<file path="src/rtl/io_bus_arbiter.sv">
// Two-master round-robin arbiter for the IO bus; grant registered (1 cycle after REQ), reads return 1 cycle after transfer.
// Masters stall on GNT=0; a tenure is capped at MAX_BURST transfers when the other master is waiting.
module io_bus_arbiter #(
  parameter int MAX_BURST = 4,
  parameter int CNT_W     = 3
) (
  input  logic        CLK,
  input  logic        Reset,
  input  logic        M0_REQ,
  input  logic [31:0] M0_ADDR,
  input  logic [31:0] M0_WD,
  input  logic        M0_WE,
  output logic        M0_GNT,
  output logic [31:0] M0_RDATA,
  output logic        M0_RVALID,
  input  logic        M1_REQ,
  input  logic [31:0] M1_ADDR,
  input  logic [31:0] M1_WD,
  input  logic        M1_WE,
  output logic        M1_GNT,
  output logic [31:0] M1_RDATA,
  output logic        M1_RVALID,
  output logic [31:0] BUS_ADDR,
  output logic [31:0] BUS_WD,
  output logic        BUS_WE,
  input  logic [31:0] BUS_RD
);

  localparam logic [1:0] S_IDLE = 2'd0;
  localparam logic [1:0] S_OWN0 = 2'd1;
  localparam logic [1:0] S_OWN1 = 2'd2;
  localparam logic [CNT_W-1:0] BURST_MAX = CNT_W'(MAX_BURST);

  logic [1:0]       state_q, state_d;
  logic             last_q, last_d;
  logic [CNT_W-1:0] cnt_q, cnt_d;
  logic             rvalid0_q, rvalid1_q;
  logic [31:0]      rdata0_q, rdata1_q;

  logic             own0, own1, xfer0, xfer1, burst_done;
  logic [CNT_W-1:0] cnt_inc;

  assign own0       = (state_q == S_OWN0);
  assign own1       = (state_q == S_OWN1);
  assign xfer0      = own0 & M0_REQ;
  assign xfer1      = own1 & M1_REQ;
  assign cnt_inc    = cnt_q + CNT_W'(1);
  assign burst_done = (cnt_inc == BURST_MAX);

  always_comb begin
    state_d = state_q;
    last_d  = last_q;
    cnt_d   = cnt_q;
    case (state_q)
      S_IDLE: begin
        cnt_d = '0;
        // last_q=1 means M1 owned last, so M0 wins a tie
        if (M0_REQ && (!M1_REQ || last_q)) state_d = S_OWN0;
        else if (M1_REQ)                   state_d = S_OWN1;
      end
      S_OWN0: begin
        if (!M0_REQ) begin
          cnt_d   = '0;
          last_d  = 1'b0;
          state_d = M1_REQ ? S_OWN1 : S_IDLE;
        end else if (burst_done) begin
          cnt_d = '0;
          if (M1_REQ) begin
            state_d = S_OWN1;
            last_d  = 1'b0;
          end
        end else begin
          cnt_d = cnt_inc;
        end
      end
      S_OWN1: begin
        if (!M1_REQ) begin
          cnt_d   = '0;
          last_d  = 1'b1;
          state_d = M0_REQ ? S_OWN0 : S_IDLE;
        end else if (burst_done) begin
          cnt_d = '0;
          if (M0_REQ) begin
            state_d = S_OWN0;
            last_d  = 1'b1;
          end
        end else begin
          cnt_d = cnt_inc;
        end
      end
      default: begin
        state_d = S_IDLE;
        cnt_d   = '0;
      end
    endcase
  end

  always_comb begin
    BUS_ADDR = '0;
    BUS_WD   = '0;
    BUS_WE   = 1'b0;
    if (own0) begin
      BUS_ADDR = M0_ADDR;
      BUS_WD   = M0_WD;
      BUS_WE   = M0_WE & M0_REQ;
    end else if (own1) begin
      BUS_ADDR = M1_ADDR;
      BUS_WD   = M1_WD;
      BUS_WE   = M1_WE & M1_REQ;
    end
  end

  always_ff @(posedge CLK or posedge Reset) begin
    if (Reset) begin
      state_q   <= S_IDLE;
      last_q    <= 1'b1;
      cnt_q     <= '0;
      rvalid0_q <= 1'b0;
      rvalid1_q <= 1'b0;
      rdata0_q  <= '0;
      rdata1_q  <= '0;
    end else begin
      state_q   <= state_d;
      last_q    <= last_d;
      cnt_q     <= cnt_d;
      rvalid0_q <= xfer0 & ~M0_WE;
      rvalid1_q <= xfer1 & ~M1_WE;
      if (xfer0 && !M0_WE) rdata0_q <= BUS_RD;
      if (xfer1 && !M1_WE) rdata1_q <= BUS_RD;
    end
  end

  assign M0_GNT    = own0;
  assign M1_GNT    = own1;
  assign M0_RVALID = rvalid0_q;
  assign M1_RVALID = rvalid1_q;
  assign M0_RDATA  = rdata0_q;
  assign M1_RDATA  = rdata1_q;

endmodule

</file>
<file path="config.mk">
export PLATFORM = ihp-sg13g2
export DESIGN_NAME = io_bus_arbiter
export DESIGN_NICKNAME = d
export VERILOG_FILES = /design/src/rtl/io_bus_arbiter.sv
export SDC_FILE = /design/constraint.sdc
export NUM_CORES = 1
export LEC_CHECK = 0
export BUFFER_PORTS_ARGS = -buffer_cell sg13g2_buf_1
export CORE_MARGIN = 20
export CORE_UTILIZATION = 30
export DETAILED_ROUTE_END_ITERATION = 10
export PLACE_DENSITY = 0.69
export SLEW_MARGIN = 0
export SYNTH_ARGS = -nofsm -noshare
export SYNTH_HDL_FRONTEND = slang
export SYNTH_SLANG_ARGS = --single-unit
</file>
<file path="constraint.sdc">
create_clock -name CLK -period 2.5 [get_ports CLK]
set_input_delay 0.5 -clock CLK [delete_from_list [all_inputs] [get_ports CLK]]
set_output_delay 0.5 -clock CLK [all_outputs]
set_load 0.02 [all_outputs]
</file>
==> impl_results.md, run 1 <==
* Outcome: complete, but fails checks
* Violations in the final reports: fanout limit
* Die height at about 190 um
* WP data required at 2000 ps
* Most frequent cells in the layout: buf_1, inv_1, dfrbpq_1
* ANT cells at 0
* Vias at 3558
* # hold bufs at CTS at 0
* Number of global-route vias before repair at 3838
* Setup TNS at 0 ps
* Max-fanout violation count at 1
* Io pins at about 300
* Rows at 37
* Worst slew margin at 0.811
* Clock slew at reported path FFs at 30 ps
* Post-DR vias/cell at 5.32
* Finished Cell Area at approximately 9400 um^2
* FF+latch count, synth at 72
* Area Growth Syn to Fin at 47.1%
* H-tree Lvls at 4
* Final period util at 0.798
* Clock Sinks at a little over 70
* Crit path max fanout at 8
* Grt ovf at 0
* Setup violators final at 0
* Sequential area share after synthesis at 0.552
* Routed length per instance at between 30 and 40 um
* Synth Net Count at 492
* Max-cap viol count at 0
* Largest net degree at the start of global routing at 17
* Slew @ Worst Pin at approximately 470 ps
* Max Clk Rate at approximately 500 MHz
* DP Worst Slack at 761 ps
* Final layout net count at approximately 830
* Final worst slack at between 500 and 600 ps
* Share of layout cells above drive strength 1 at 0.0433
* Cell Area, Placed at 8600 um^2
* GP Congestion at 0.687
* Post-CTS setup buffers at 0
* Antenna-violating nets left at 0
* Initial antenna violation count at 0
* Die area at between 30000 and 40000 um^2
* Iteration count of the initial detailed-routing pass at 4
* CTS Root Cell: buf_8
* Main synth FF type: dfrbpq_1
* Port Buffers at around 300
* PostCTS Resize Cnt at 0
* Worst-Skew Late Latency at 290 ps
* Final min period at 1990 ps
* Worst Path Arrival at approximately 1500 ps
* Most common cell after layout, fill and taps aside: buf_1
* Drt total wl at ~21 mm
* Worst setup EP type: output pin
* Hpwl dp at around 18 mm
* Leak pwr at approximately 750 nW
* Core ar. at between 20000 and 25000 um^2
* Final hold viol count at 0
* Synthesized instance count at about 330
* Clock buffer depth at 2
* Startpoint types: flip-flop
* Final Power at 4.65 mW
* Die width at between 150 and 200 um
* Yosys warnings at 1
* Synthesized area per cell at approximately 20 um^2
* CTS tree: built
* Iteration-0 DRC Markers at around 180
* Starting Density at 0.314
* RSZ-0062 raised after global routing: false
* VDD IR-drop max at around 8100 uV
* Max Transition Viols Final at 0
* Min-Delay Path Class: flip-flop to flip-flop
* PwrDens at between 400 and 500 nW/um^2
* Critical path class: flip-flop to output pin
* Distinct cell type count after synthesis at 26
* GRT Util Overall at 0.0794
* Mapped Area at ~6400 um^2
* Taps Inserted at 0
* Final clock skew at between 4 and 5 ps
* DRC at 0
* First-pass GRT wire length at approximately 30 mm
* Cts bufs inserted at 17
metal layers:
metal | global-route usage | routed length [um] | up-vias
Metal1 | - | - | 1862
Metal2 | 0.170 | 9090 | 1613
Metal3 | 0.148 | 11100 | 83
Metal4 | 0.00118 | 604 | 0
Metal5 | 0 | 0 | -
cell type report:
class	count	area [um^2]
clock buffer	17	749
timing repair buffer	341	2490
sequential	72	3530
multi-input combinational	161	2210
fill	1170	10900
inverter	70	381
clock inverter	8	43.5
flip-flops by register name, summed over array words and instances, names as in the netlist:
| signal | count |
|---|---|
| M1_RVALID | 1 |
| state_q | 2 |
| last_q | 1 |
| cnt_q | 3 |
| M1_RDATA | 32 |
| M0_RVALID | 1 |
| M0_RDATA | 32 |
cells by family (layout without fill, tap and decap cells):
family,Yosys count,after routing,share of synthesized area
buf+inv,93,436,0.102
xor+xnor,1,1,0.00227
simple gates,22,22,0.0335
mux,65,65,0.186
flops,72,72,0.552
compound gates,73,73,0.124
path summary, 6_finish.rpt:
check | slack [ps] | startpoint | end | cells past startpoint
max in group asynchronous | 1430 | Reset | M1_RDATA[23] | 4
min in group asynchronous | 570 | Reset | M0_RDATA[11] | 2
min reg2reg | 270 | cnt_q[2] | cnt_q[2] | 2
max reg2reg | 1030 | state_q[1] | M1_RDATA[13] | 6
min | 270 | cnt_q[2] | cnt_q[2] | 2
max | 510 | state_q[0] | BUS_WD[0] | 7
per-stage QoR:
stage	cells	hold WS (ps)	util
after floorplan	326	247	-
final	669	273	0.462
after detailed placement	644	268	0.423
after global routing	669	293	0.462
after CTS	669	275	0.462
after global placement	644	256	0.423
worst max-delay path: stages, from the launching register on:
cell and delay [ps]:
dfrbpq_1 190, nor2b_2 190, buf_1 160, buf_1 160
buf_1 190, a22oi_1 110, inv_1 70, buf_1 130
power by group:
| part | total (mW) | internal (mW) | switching, mW |
|---|---|---|---|
| clock network | 1.36 | 0.965 | 0.398 |
| registers | 2.19 | 2.06 | 0.128 |
| logic | 1.09 | 0.440 | 0.654 |
| total | 4.65 | 3.47 | 1.18 |
synthesized netlist by cell type (all sizes together), types with 2 or more instances:
cell type / n / area, um^2
a22oi: 64 / 694
buf: 23 / 270
nor4: 2 / 21.8
a221oi: 2 / 29.0
a21oi: 2 / 18.1
o21ai: 4 / 36.3
nand3b: 2 / 25.4
nor2b: 2 / 21.8
inv: 70 / 381
mux2: 65 / 1190
nor2: 4 / 29.0
nand2: 5 / 36.3
nand2b: 3 / 32.7
dfrbpq: 72 / 3530
(Power assumes the default switching activity.)
==> run 2: changes to the inputs <==
Clock period 2.5 ns to 1.9 ns, I/O delays scaled along.
==> impl_results.md, run 2 (same netlist as run 1, synthesis figures left out) <==
* # hold bufs at CTS at 0 (unchanged)
* Post-CTS setup buffers at 0 (unchanged)
* VDD IR-drop max at 5390 uV (was 8070 uV)
* Worst setup path endpoint: BUS_ADDR[13] (was BUS_WD[0])
* Worst setup EP type: output pin (unchanged)
* Final period util at 0.911
* Most frequent cells in the layout: buf_1, inv_1, dfrbpq_1 (unchanged)
* Grt ovf at 0 (unchanged)
* PostCTS Resize Cnt at 0 (unchanged)
* Vias at 3552 (was 3558)
* Fill cell count at 1166 (was 1170)
* GRT Util Overall at 0.0799 (was 0.0794)
* Iteration-0 DRC Markers at 213 (was 177)
* RSZ-0062 raised after global routing: false (unchanged)
* Slowest CP cell: dfrbpq_1 (unchanged)
* First-pass GRT wire length at 29.7 mm (was 29.9 mm)
* GP Congestion at 0.694 (was 0.687)
* Reg2reg setup slack at 540 ps (was 1030 ps)
* Number of global-route vias before repair at 3812 (was 3838)
* Initial antenna violation count at 0 (unchanged)
* Iteration count of the initial detailed-routing pass at 4 (unchanged)
* Leak pwr at 753 nW (was 751 nW)
* Final min period at between 1500 and 2000 ps
* Final Power at 6.11 mW (was 4.65 mW)
* CP most frequent cell: buf_1 (unchanged)
* ANT cells at 0 (unchanged)
* Metal2 Routed Length at 9.38 mm (was 9.09 mm)
* CP Depth at 7 (unchanged)
* CTS Root Cell: buf_8 (unchanged)
* Slew @ Worst Pin at 430 ps (was 475 ps)
* Largest net degree at the start of global routing at 17 (unchanged)
* Crit path max fanout at 8 (unchanged)
* Family with the most delay on the worst path: buffers and inverters (unchanged)
* Max Transition Viols Final at 0 (unchanged)
* Clock slew at reported path FFs at 30 ps (about the same)
* Max-cap viol count at 0 (unchanged)
* DRC at 0 (unchanged)
* Buf+Inv Stages, Crit Path at 5 (unchanged)
* Setup TNS at 0 ps (unchanged)
* Crit Reg-Reg Startpoint: state_q[0] (was state_q[1])
* Most common cell after layout, fill and taps aside: buf_1 (unchanged)
* Worst slew margin at 0.828 (was 0.811)
* Metal3 WL at 10.8 mm (was 11.1 mm)
* Final hold viol count at 0 (unchanged)
* Crit path cell chain: nand2b_1 -> inv_1 -> buf_1 -> buf_1 -> a22oi_1 -> inv_1 -> buf_1 (was nor2b_2 -> buf_1 -> buf_1 -> buf_1 -> a22oi_1 -> inv_1 -> buf_1)
* Share of layout cells above drive strength 1 at 0.0476 (was 0.0433)
* PwrDens at 648 nW/um^2 (was 494 nW/um^2)
* Cts bufs inserted at 17 (unchanged)
* Final clock skew at 9.89 ps (was 4.73 ps)
* Taps Inserted at 0 (unchanged)
* Outcome: complete, but fails checks (unchanged)
* Die height at 186 um (unchanged)
* Critical path class: flip-flop to output pin (unchanged)
* Min-Delay Path Class: flip-flop to flip-flop (unchanged)
* Max Clk Rate at 578 MHz
* Antenna-violating nets left at 0 (unchanged)
* Core ar. at 20300 um^2 (unchanged)
* Drt total wl at 20.8 mm (about the same)
* Worst-Skew Late Latency at 290 ps (about the same)
* Max-fanout violation count at 1 (unchanged)
* Worst Path Arrival at 1350 ps (was 1490 ps)
* FF-to-FF End: M0_RDATA[21] (was M1_RDATA[13])
* Port Buffers at 298 (unchanged)
* Worst Setup SP: state_q[1] (was state_q[0])
* Clock Sinks at 72 (unchanged)
* Area Growth Syn to Fin at 47.5% (was 47.1%)
* Setup violators final at 0 (unchanged)
* H-tree Lvls at 4 (unchanged)
* Max stage delay on crit path at 220 ps (was 190 ps)
* Rows at 37 (unchanged)
* WP data required at 1520 ps (was 2000 ps)
* Hpwl dp at 18.0 mm (about the same)
* Routed length per instance at 30.9 um (was 31.1 um)
* Violations in the final reports: fanout limit (unchanged)
* Post-DR vias/cell at 5.29 (was 5.32)
* Starting Density at 0.314 (unchanged)
* R2R cell count at 4 (was 6)
* Startpoint types: flip-flop (unchanged)
* Die area at 34600 um^2 (unchanged)
* CTS tree: built (unchanged)
* Io pins at 299 (unchanged)
* Uppermost layer routed: Metal4 (unchanged)
* Die width at 186 um (unchanged)
* Clock buffer depth at 2 (unchanged)
* Metal4 WL at 618 um (was 604 um)
* Final layout net count at 832 (was 829)
[run 2: per-stage QoR]
| step | cell area [um^2] | worst slack [ps] | utilization | hold slack [ps] | cells |
|---|---|---|---|---|---|
| floorplan | 6390 | 57.7 | - | 247 | 326 |
| detailed placement | 8630 | 348 | 0.424 | 257 | 647 |
| global route | 9420 | 23.2 | 0.463 | 269 | 672 |
| finish | 9420 | 170 | 0.463 | 262 | 672 |
| global placement | 8630 | 338 | 0.424 | 257 | 647 |
| CTS | 9420 | 154 | 0.463 | 265 | 672 |
[run 2: final cells by class]
type,instances,area (um^2),area share
clock inverters,8,43.5,0.00462
clock buffers,17,749,0.0796
flip-flops and latches,72,3530,0.374
multi-input cells,161,2210,0.234
inverters,70,381,0.0405
repair buffers,344,2510,0.266
[run 2: worst register-to-register path, stage delays in order (launching register included)]
cell and delay [ps]:
dfrbpq_1 180, nor2b_2 200, nand3b_1 420, buf_1 260
mux2_1 180
[run 2: worst min-delay path by stage]
stage / depth (start not counted) / start / end / slack [ps]
floorplan: 2 / cnt_q[2] / cnt_q[2] / 250
global placement: 2 / cnt_q[2] / cnt_q[2] / 260
finish: 2 / cnt_q[2] / cnt_q[2] / 260
detailed placement: 2 / cnt_q[2] / cnt_q[2] / 260
global route: 2 / BUS_RD[9] / M0_RDATA[9] / 270
CTS: 2 / cnt_q[2] / cnt_q[2] / 270
[run 2: routing by layer]
| layer | global-route usage | up-vias |
|---|---|---|
| Metal1 | - | 1868 |
| Metal2 | 0.177 | 1598 |
| Metal3 | 0.143 | 86 |
| Metal4 | 0.00210 | 0 |
| Metal5 | 0 | - |
[run 2: power by group]
group          switching (mW)  internal, mW  total [mW]
logic                   0.859         0.581        1.44
clock network           0.523          1.27        1.79
registers               0.161          2.71        2.87
==> run 3: changes to the inputs <==
Settings changed: CORE_MARGIN 20 to 25, CORE_UTILIZATION 30 to 42, PLACE_DENSITY 0.69 to 0.9.
==> impl_results.md, run 3 (same netlist as run 1, synthesis figures left out) <==
* Worst setup path endpoint: BUS_ADDR[1] (was BUS_ADDR[13])
* Rows at 32 (was 37)
* Worst Path Arrival at 1410 ps (was 1350 ps)
* Fill cell count at 721 (was 1166)
* Worst slew margin at 0.906 (was 0.828)
* Die width at 173 um (was 186 um)
* CTS tree: built (unchanged)
* Setup violators final at 0 (unchanged)
* Share of layout cells above drive strength 1 at 0.0475 (was 0.0476)
* R2R cell count at 6 (was 4)
* Max Clk Rate at 558 MHz (was 578 MHz)
* Final layout net count at 834 (was 832)
* VDD IR-drop max at 14300 uV (was 5390 uV)
* CTS Root Cell: buf_4 (was buf_8)
* Post-DR vias/cell at 5.53 (was 5.29)
* Routed length per instance at 34.2 um (was 30.9 um)
* Critical path class: flip-flop to output pin (unchanged)
* Iteration count of the initial detailed-routing pass at 4 (unchanged)
* Max-cap viol count at 0 (unchanged)
* Worst setup EP type: output pin (unchanged)
* Min-Delay Path Class: input port to flip-flop (was flip-flop to flip-flop)
* PwrDens at 595 nW/um^2 (was 648 nW/um^2)
* Max Transition Viols Final at 0 (unchanged)
* Final worst slack at 107 ps (was 170 ps)
* Io pins at 299 (unchanged)
* Die height at 173 um (was 186 um)
* Drt total wl at 23.0 mm (was 20.8 mm)
* Final clock skew at 2.01 ps (was 9.89 ps)
* GRT Util Overall at 0.101 (was 0.0799)
* Final hold viol count at 0 (unchanged)
* H-tree Lvls at 4 (unchanged)
* FF-to-FF End: M0_RDATA[1] (was M0_RDATA[21])
* Core ar. at 14800 um^2 (was 20300 um^2)
* First-pass GRT wire length at 32.8 mm (was 29.7 mm)
* # hold bufs at CTS at 0 (unchanged)
* Clock buffer depth at 2 (unchanged)
* Slew @ Worst Pin at 237 ps (was 430 ps)
* Startpoint types: flip-flop (unchanged)
* Hold slack at 248 ps (was 262 ps)
* WP data required at 1520 ps (about the same)
* Finished Cell Area at 9090 um^2 (was 9420 um^2)
* Iteration-0 DRC Markers at 267 (was 213)
* Clock Sinks at 72 (unchanged)
* Worst Setup SP: state_q[0] (was state_q[1])
* Max-fanout violation count at 1 (unchanged)
* Final core occ at 0.614 (was 0.463)
* GP Congestion at 0.709 (was 0.694)
* Most common cell after layout, fill and taps aside: buf_1 (unchanged)
* Crit Reg-Reg Startpoint: state_q[0] (unchanged)
* Final Power at 5.41 mW (was 6.11 mW)
* Outcome: complete, but fails checks (unchanged)
* Leak pwr at 425 nW (was 753 nW)
* Number of global-route vias before repair at 3937 (was 3812)
* Die area at 30000 um^2 (was 34600 um^2)
* Taps Inserted at 0 (unchanged)
* Hpwl dp at 20.3 mm (was 18.0 mm)
* Cell Area, Placed at 8630 um^2 (unchanged)
* Cts bufs inserted at 17 (unchanged)
* Clock slew at reported path FFs at 30 ps (about the same)
* Final non-filler cell total at 674 (was 672)
* Post-CTS setup buffers at 0 (unchanged)
* Reg2reg setup slack at 440 ps (was 540 ps)
* Initial antenna violation count at 0 (unchanged)
* DRC at 0 (unchanged)
* Area Growth Syn to Fin at 42.4% (was 47.5%)
* Worst-Skew Late Latency at 330 ps (was 290 ps)
* ANT cells at 0 (unchanged)
* Vias at 3727 (was 3552)
* Crit path max fanout at 8 (unchanged)
* Grt ovf at 0 (unchanged)
* Final period util at 0.944 (was 0.911)
* Placed insts at 647 (unchanged)
* Port Buffers at 298 (unchanged)
* Final min period at 1790 ps (was 1730 ps)
* DP Worst Slack at 421 ps (was 348 ps)
* Setup TNS at 0 ps (unchanged)
* Most frequent cells in the layout: buf_1, inv_1, dfrbpq_1 (unchanged)
* Largest net degree at the start of global routing at 17 (unchanged)
* RSZ-0062 raised after global routing: false (unchanged)
* Antenna-violating nets left at 0 (unchanged)
* Violations in the final reports: fanout limit (unchanged)
* Starting Density at 0.431 (was 0.314)
-- run 3: cell types whose count changed in the layout (fill, tap and decap cells not counted), sizes merged --
| cell | before | now |
|---|---|---|
| buf | 361 | 363 |
-- run 3: routing by layer --
layer / GRT usage / routed length, um / part of all wire / up-vias
Metal2: 0.228 / 10200 / 0.44 / 1681
Metal5: 0 / 5 / 0.00022 / -
Metal3: 0.175 / 11600 / 0.51 / 172
Metal4: 0.00613 / 1160 / 0.051 / 2
Metal1: - / - / - / 1872
-- run 3: final cells by class --
type	instances	area (um^2)	share of cell area
clock inverters	8	43.5	0.00479
flip-flops and latches	72	3530	0.388
repair buffers	346	2540	0.279
clock buffers	17	392	0.0431
inverters	70	383	0.0421
multi-input cells	161	2210	0.243
-- run 3: worst min-delay path by stage --
| stage | start | to | slack [ps] | cells after the start |
|---|---|---|---|---|
| CTS | BUS_RD[7] | M0_RDATA[7] | 240 | 2 |
| floorplan | cnt_q[2] | cnt_q[2] | 250 | 2 |
| global placement | cnt_q[2] | cnt_q[2] | 250 | 2 |
| finish | BUS_RD[7] | M0_RDATA[7] | 250 | 2 |
| detailed placement | cnt_q[2] | cnt_q[2] | 270 | 2 |
| global route | BUS_RD[15] | M1_RDATA[15] | 230 | 2 |
-- run 3: power breakdown --
part	internal, mW	switching (mW)
clock network	0.646	0.414
logic	0.585	0.887
registers	2.71	0.167
total	3.94	1.47
-- run 3: worst max-delay path, stage by stage, from the launching register on --
cell and delay [ps]:
dfrbpq_1 190, nor2b_2 200, buf_1 200, buf_1 190
a22oi_1 110, inv_1 60, buf_1 140
-- run 3: timing repair --
action	4_1_cts	5_1_grt
endpoints found under the hold margin	0	0
gates resized for setup	0	5
setup endpoints to repair	0	14
